### config.mk
export PLATFORM = ihp-sg13g2
export DESIGN_NAME = mem_port_arbiter
export DESIGN_NICKNAME = d
export VERILOG_FILES = /design/src/rtl/mem_port_arbiter.sv
export SDC_FILE = /design/constraint.sdc
export NUM_CORES = 1
export LEC_CHECK = 0
export ABC_AREA = 1
export BUFFER_PORTS_ARGS = -buffer_cell sg13g2_buf_4
export CAP_MARGIN = 25
export CELL_PAD_IN_SITES_DETAIL_PLACEMENT = 1
export CELL_PAD_IN_SITES_GLOBAL_PLACEMENT = 1
export CORE_AREA = 22 22 188 191
export CTS_CLUSTER_DIAMETER = 200
export CTS_CLUSTER_SIZE = 8
export DETAILED_ROUTE_END_ITERATION = 10
export DIE_AREA = 0 0 210 213
export GPL_TIMING_DRIVEN = 0
export MAX_ROUTING_LAYER = Metal4
export PLACE_DENSITY_LB_ADDON = 0.1
export SYNTH_ARGS = -nofsm -noshare
export SYNTH_HDL_FRONTEND = slang
export SYNTH_SLANG_ARGS = --single-unit
### constraint.sdc
create_clock -name clk -period 1.55 [get_ports clk]
set_clock_uncertainty 0.15 [all_clocks]
set_input_delay 0.31 -clock clk [delete_from_list [all_inputs] [get_ports clk]]
set_output_delay 0.31 -clock clk [all_outputs]
set_load 0.02 [all_outputs]
### src/rtl/mem_port_arbiter.sv
// Two-requester arbiter for the single CPU-side memory port: DMA has priority
// with a bounded run length, one transaction in flight, and a watchdog abort.
`timescale 1ns/1ps
module mem_port_arbiter #(
    parameter int DMA_RUN_MAX = 4,
    parameter int TIMEOUT     = 255
) (
    input  logic        clk,
    input  logic        rst,
    input  logic [31:0] cpu_addr,
    input  logic [31:0] cpu_wdata,
    input  logic [1:0]  cpu_width,
    input  logic        cpu_read,
    input  logic        cpu_write,
    output logic [31:0] cpu_rdata,
    output logic        cpu_ok,
    output logic        cpu_err,
    input  logic [31:0] dma_addr,
    input  logic [31:0] dma_wdata,
    input  logic [1:0]  dma_width,
    input  logic        dma_read,
    input  logic        dma_write,
    output logic [31:0] dma_rdata,
    output logic        dma_ok,
    output logic        dma_err,
    output logic [31:0] mem_addr,
    output logic [31:0] mem_wdata,
    output logic [1:0]  mem_width,
    output logic        mem_read,
    output logic        mem_write,
    input  logic [31:0] mem_rdata,
    input  logic        mem_ok,
    output logic        busy,
    output logic        owner
);

    typedef enum logic {IDLE = 1'b0, BUSY = 1'b1} state_t;

    localparam logic [3:0] RUN_LIMIT  = 4'(DMA_RUN_MAX);
    localparam logic [7:0] WDOG_LIMIT = 8'(TIMEOUT - 1);

    state_t      state_reg;
    logic        owner_reg;
    logic [3:0]  run_cnt_reg;
    logic [7:0]  wdog_reg;
    logic [31:0] mem_addr_reg;
    logic [31:0] mem_wdata_reg;
    logic [1:0]  mem_width_reg;
    logic        mem_read_reg;
    logic        mem_write_reg;
    logic [1:0]  err_reg;

    // Requester index 0 is the CPU, index 1 is the DMA engine.
    logic [1:0]  req_read;
    logic [1:0]  req_write;
    logic [1:0]  req_valid;
    logic [1:0]  req_illegal;
    logic [1:0]  ok_vec;
    logic [31:0] req_addr  [2];
    logic [31:0] req_wdata [2];
    logic [1:0]  req_width [2];
    logic [31:0] rdata_vec [2];

    assign req_read     = {dma_read, cpu_read};
    assign req_write    = {dma_write, cpu_write};
    assign req_addr[0]  = cpu_addr;
    assign req_addr[1]  = dma_addr;
    assign req_wdata[0] = cpu_wdata;
    assign req_wdata[1] = dma_wdata;
    assign req_width[0] = cpu_width;
    assign req_width[1] = dma_width;

    genvar gi;
    generate
        for (gi = 0; gi < 2; gi++) begin : g_port
            localparam logic PORT_ID = 1'(gi);
            logic is_owner;
            assign is_owner        = (state_reg == BUSY) && (owner_reg == PORT_ID);
            assign req_valid[gi]   = req_read[gi] ^ req_write[gi];
            assign req_illegal[gi] = req_read[gi] & req_write[gi];
            assign ok_vec[gi]      = is_owner & mem_ok;
            assign rdata_vec[gi]   = is_owner ? mem_rdata : 32'd0;
        end
    endgenerate

    // DMA yields only once it has used up its run while the CPU is waiting.
    logic dma_wins;
    logic cpu_wins;
    logic win_id;
    assign dma_wins = req_valid[1] && (!req_valid[0] || (run_cnt_reg != RUN_LIMIT));
    assign cpu_wins = req_valid[0] && !dma_wins;
    assign win_id   = dma_wins;

    always_ff @(posedge clk) begin
        if (rst) begin
            state_reg     <= IDLE;
            owner_reg     <= 1'b0;
            run_cnt_reg   <= 4'd0;
            wdog_reg      <= 8'd0;
            mem_addr_reg  <= 32'd0;
            mem_wdata_reg <= 32'd0;
            mem_width_reg <= 2'd0;
            mem_read_reg  <= 1'b0;
            mem_write_reg <= 1'b0;
            err_reg       <= 2'b00;
        end else begin
            err_reg <= 2'b00;
            if (state_reg == IDLE) begin
                err_reg <= req_illegal;
                if (!req_valid[1]) begin
                    run_cnt_reg <= 4'd0;
                end
                if (dma_wins || cpu_wins) begin
                    state_reg     <= BUSY;
                    owner_reg     <= win_id;
                    wdog_reg      <= 8'd0;
                    mem_addr_reg  <= req_addr[win_id];
                    mem_wdata_reg <= req_wdata[win_id];
                    mem_width_reg <= req_width[win_id];
                    mem_read_reg  <= req_read[win_id];
                    mem_write_reg <= req_write[win_id];
                    if (cpu_wins) begin
                        run_cnt_reg <= 4'd0;
                    end else if (run_cnt_reg != RUN_LIMIT) begin
                        run_cnt_reg <= run_cnt_reg + 4'd1;
                    end
                end
            end else begin
                // A completion on the timeout cycle wins over the abort.
                if (mem_ok) begin
                    state_reg     <= IDLE;
                    mem_read_reg  <= 1'b0;
                    mem_write_reg <= 1'b0;
                end else if (wdog_reg == WDOG_LIMIT) begin
                    state_reg          <= IDLE;
                    mem_read_reg       <= 1'b0;
                    mem_write_reg      <= 1'b0;
                    err_reg[owner_reg] <= 1'b1;
                    wdog_reg           <= wdog_reg + 8'd1;
                end else begin
                    wdog_reg <= wdog_reg + 8'd1;
                end
            end
        end
    end

    assign mem_addr  = mem_addr_reg;
    assign mem_wdata = mem_wdata_reg;
    assign mem_width = mem_width_reg;
    assign mem_read  = mem_read_reg;
    assign mem_write = mem_write_reg;
    assign busy      = (state_reg == BUSY);
    assign owner     = owner_reg;
    assign cpu_ok    = ok_vec[0];
    assign dma_ok    = ok_vec[1];
    assign cpu_rdata = rdata_vec[0];
    assign dma_rdata = rdata_vec[1];
    assign cpu_err   = err_reg[0];
    assign dma_err   = err_reg[1];

endmodule

==> flow_summary.ini <==
[critical_path]
cp_top_family = buffers and inverters
reg2reg_slack_ns = 0.08
worstPathArrival_ns = 1.12
reg2regPathDepth = 15
setup.worst_path.start = busy
cp_slowest_cell = sg13g2_dfrbpq_2
cp_num_buf_inv = 3
worst_path_largest_cell_delay_ns = 0.23
reg2reg_from = run_cnt_reg[3]
critPathRequiredTime_ns = 1.09
cp-end-kind = output port
r2r_end = run_cnt_reg[2]
critical_path.startpoint_type = flop
timing_worst_setup_path_type = flop to output port
cp_cell_sequence = nand2_2 -> buf_8 -> buf_1 -> nor2_1 -> buf_4
critPathMaxFanout = 6

[clock_tree]
num_cts_buffers = 17
clock_tree.htree_level_count = 4
cts_tree = built
clockRootBuffer = sg13g2_buf_8
cts_hold_buffers = 0
clk-insertion-delay-late_ns = 0.30
cts.sinks = 84
cts_max_path_buffers = 2
cts.clk_slew.worst_paths_ns = 0.03

[floorplan]
die_w_um = 210
fp.dieArea_um2 = 44700
floorplan.initialDensity_pct = 32.4
n_taps = 0
boundaryPins = 309
core_area_um2 = 27500
num_rows = 44
height_of_the_die_um = 213

[placement]
gpl.final_weighted_congestion = 0.814
buffer_ports.inserted = 307
dp_worst_setup_slack_ns = -0.797
place_inst = 1091
post-dp-hpwl_mm = 27.0

[sta]
worst_slew_pin_slew_ns = 0.302
timing_max_transition_violations_final = 0
fanout_violations = 1
worst_slack_ns = -0.0341
grt_setup_unrepaired = true
finalSetupViolCount = 1
maxClockFrequency_mhz = 631
final_min_period_over_clock_period_pct = 102
relSlewSlack_pct = 88.0
finalHoldViolCount = 0
layout_min_cycle_time_ns = 1.58

[global_route]
grt_overflow_total = 0
maximum_number_of_pins_on_one_net_before_global_route_repair = 17
grt_antenna_before_repair = 0
grt_first_pass_wirelength_mm = 46.8
grt_pass1_vias = 6091
total_global_route_track_usage_pct = 13.3

[detailed_routing]
initialDrtViolationCount = 159
metal3_wirelength_mm = 15.4
drtAntennaViolNets = 0
detailroute.wirelength.metal4_um = 543
via_per_inst = 4.91
dr_vias = 5695
wire_length_the_detailed_router_placed_on_metal2_mm = 18.8
drt-pass1-iter-count = 4
totalWireLength_mm = 34.8
drc = 0
wl_per_cell_um = 30.0

[logic_synthesis]
yosysSeqAreaShare_pct = 46.1
mapped_avg_cell_area_um2 = 13.4
synth_cell_types = 23
yosys_warnings = 1
ys_seq_elements = 84
postSynthCellCount = 665
synthesis.area_um2 = 8920
ys.flop_type = sg13g2_dfrbpq_1

[min_path]
timing.hold.worst_path_depth = 3
worstHoldEndpoint = err_reg[0]
worst_hold_startpoint = cpu_read
hold_path_class = input port to flop

[run_status]
violations = max-fanout violations, negative setup slack
outcome = finished, violations left

[job]
cap_violations = 0

[final_layout]
final_nets = 1321
n_antenna_cell = 0
final_cell_count_without_fillers = 1160
layout-drive-gt1-share_pct = 40.9
layout-area-overhead-vs-synth_pct = 89.3

[pwr]
irDropWorstVdd_mv = 10.5
leakagePower_nw = 732
pwr_density_cell_nw_per_um2 = 446
-- final cells by class --
type | instances | area (um^2)
fillers | 1848 | 10700
clock buffers | 17 | 749
tie cells | 84 | 610
plain buffers | 38 | 709
repair buffers | 384 | 6050
clock inverters | 12 | 65.3
inverters | 51 | 303
flip-flops and latches | 84 | 4130
multi-input cells | 490 | 4270
-- synthesized netlist by cell type, types with 3 or more instances --
library cell | instances | share of area, %
sg13g2_a21oi_1 | 12 | 1.2
sg13g2_buf_1 | 8 | 0.65
sg13g2_nand3_1 | 74 | 7.5
sg13g2_nand2_1 | 163 | 13
sg13g2_dfrbpq_1 | 84 | 46
sg13g2_buf_2 | 12 | 1.2
sg13g2_buf_8 | 4 | 1.1
sg13g2_nor2_1 | 84 | 6.8
sg13g2_o21ai_1 | 11 | 1.1
sg13g2_inv_1 | 49 | 3.0
sg13g2_buf_4 | 15 | 2.4
sg13g2_nor3_1 | 3 | 0.31
sg13g2_nand3b_1 | 3 | 0.43
sg13g2_nand2b_1 | 131 | 13
-- worst max-delay path by stage --
stage	to	slack (ns)	cells past startpoint
2_1_floorplan	mem_addr[10]	0.22	8
3_3_place_gp	mem_addr[20]	-0.14	9
3_5_place_dp	mem_addr[20]	-0.80	14
4_1_cts	dma_rdata[13]	-0.01	6
5_1_grt	dma_rdata[21]	-0.12	5
6_report	dma_rdata[21]	-0.03	5
-- worst min-delay path: cells and delay by family --
kind            cells  cell delay, ns
compound gates      1            0.06
buf+inv             1            0.06
simple gates        1            0.03
-- what timing repair did --
item | in CTS | in global routing
setup endpoints to repair | 132 | 128
gates cloned | 0 | 0
setup buffers | 27 | 18
pin swaps | 6 | 21
gates resized for setup | 101 | 133
-- power by group --
part	switching, mW	internal, mW
logic	0.855	1.04
registers	0.0917	3.24
clock network	0.736	1.57
total	1.68	5.86
-- cell usage in the layout, fill, tap and decap left out, types with 30 or more instances in the layout --
cell | Yosys | layout
sg13g2_inv_1 | 49 | 57
sg13g2_dfrbpq_1 | 84 | 78
sg13g2_buf_4 | 15 | 268
sg13g2_nand2b_1 | 131 | 131
sg13g2_buf_8 | 4 | 73
sg13g2_buf_1 | 8 | 42
sg13g2_tiehi | 1 | 84
sg13g2_buf_16 | 0 | 30
sg13g2_nor2_2 | 1 | 60
sg13g2_nand3_1 | 74 | 74
sg13g2_nand2_1 | 163 | 157
-- kinds of logic after synthesis --
group           after synthesis  share of synthesized area, %
compound gates               23                          2.34
xor+xnor                      3                         0.488
buf+inv                      90                          8.56
flops                        84                          46.1
other cells                   1                        0.0814
simple gates                464                          42.4
-- metal layers --
| layer | vias up | GRT usage [%] | share of wire (%) |
|---|---|---|---|
| Metal1 | 3015 | - | - |
| Metal2 | 2615 | 23.3 | 54 |
| Metal3 | 65 | 15.7 | 44 |
| Metal4 | 0 | 0.0502 | 1.6 |
| Metal5 | - | - | 0 |
-- metrics by stage --
| step | util, % | total power [mW] | TNS (ns) | instance area (um^2) | hold WS, ns |
|---|---|---|---|---|---|
| 6_report | 61.3 | 7.54 | -0.0341 | 16900 | 0.0540 |
| 3_5_place_dp | 51.7 | 4.89 | -45.51 | 14200 | 0.128 |
| 2_1_floorplan | - | 4.01 | 0 | 9520 | 0.112 |
| 4_1_cts | 57.0 | 7.33 | -0.0953 | 15700 | 0.0320 |
| 5_1_grt | 61.3 | 7.82 | -3.52 | 16900 | 0.0340 |
| 3_3_place_gp | 50.8 | 4.82 | -3.92 | 14000 | 0.124 |
No activity file was read; power rests on OpenSTA's default activity.
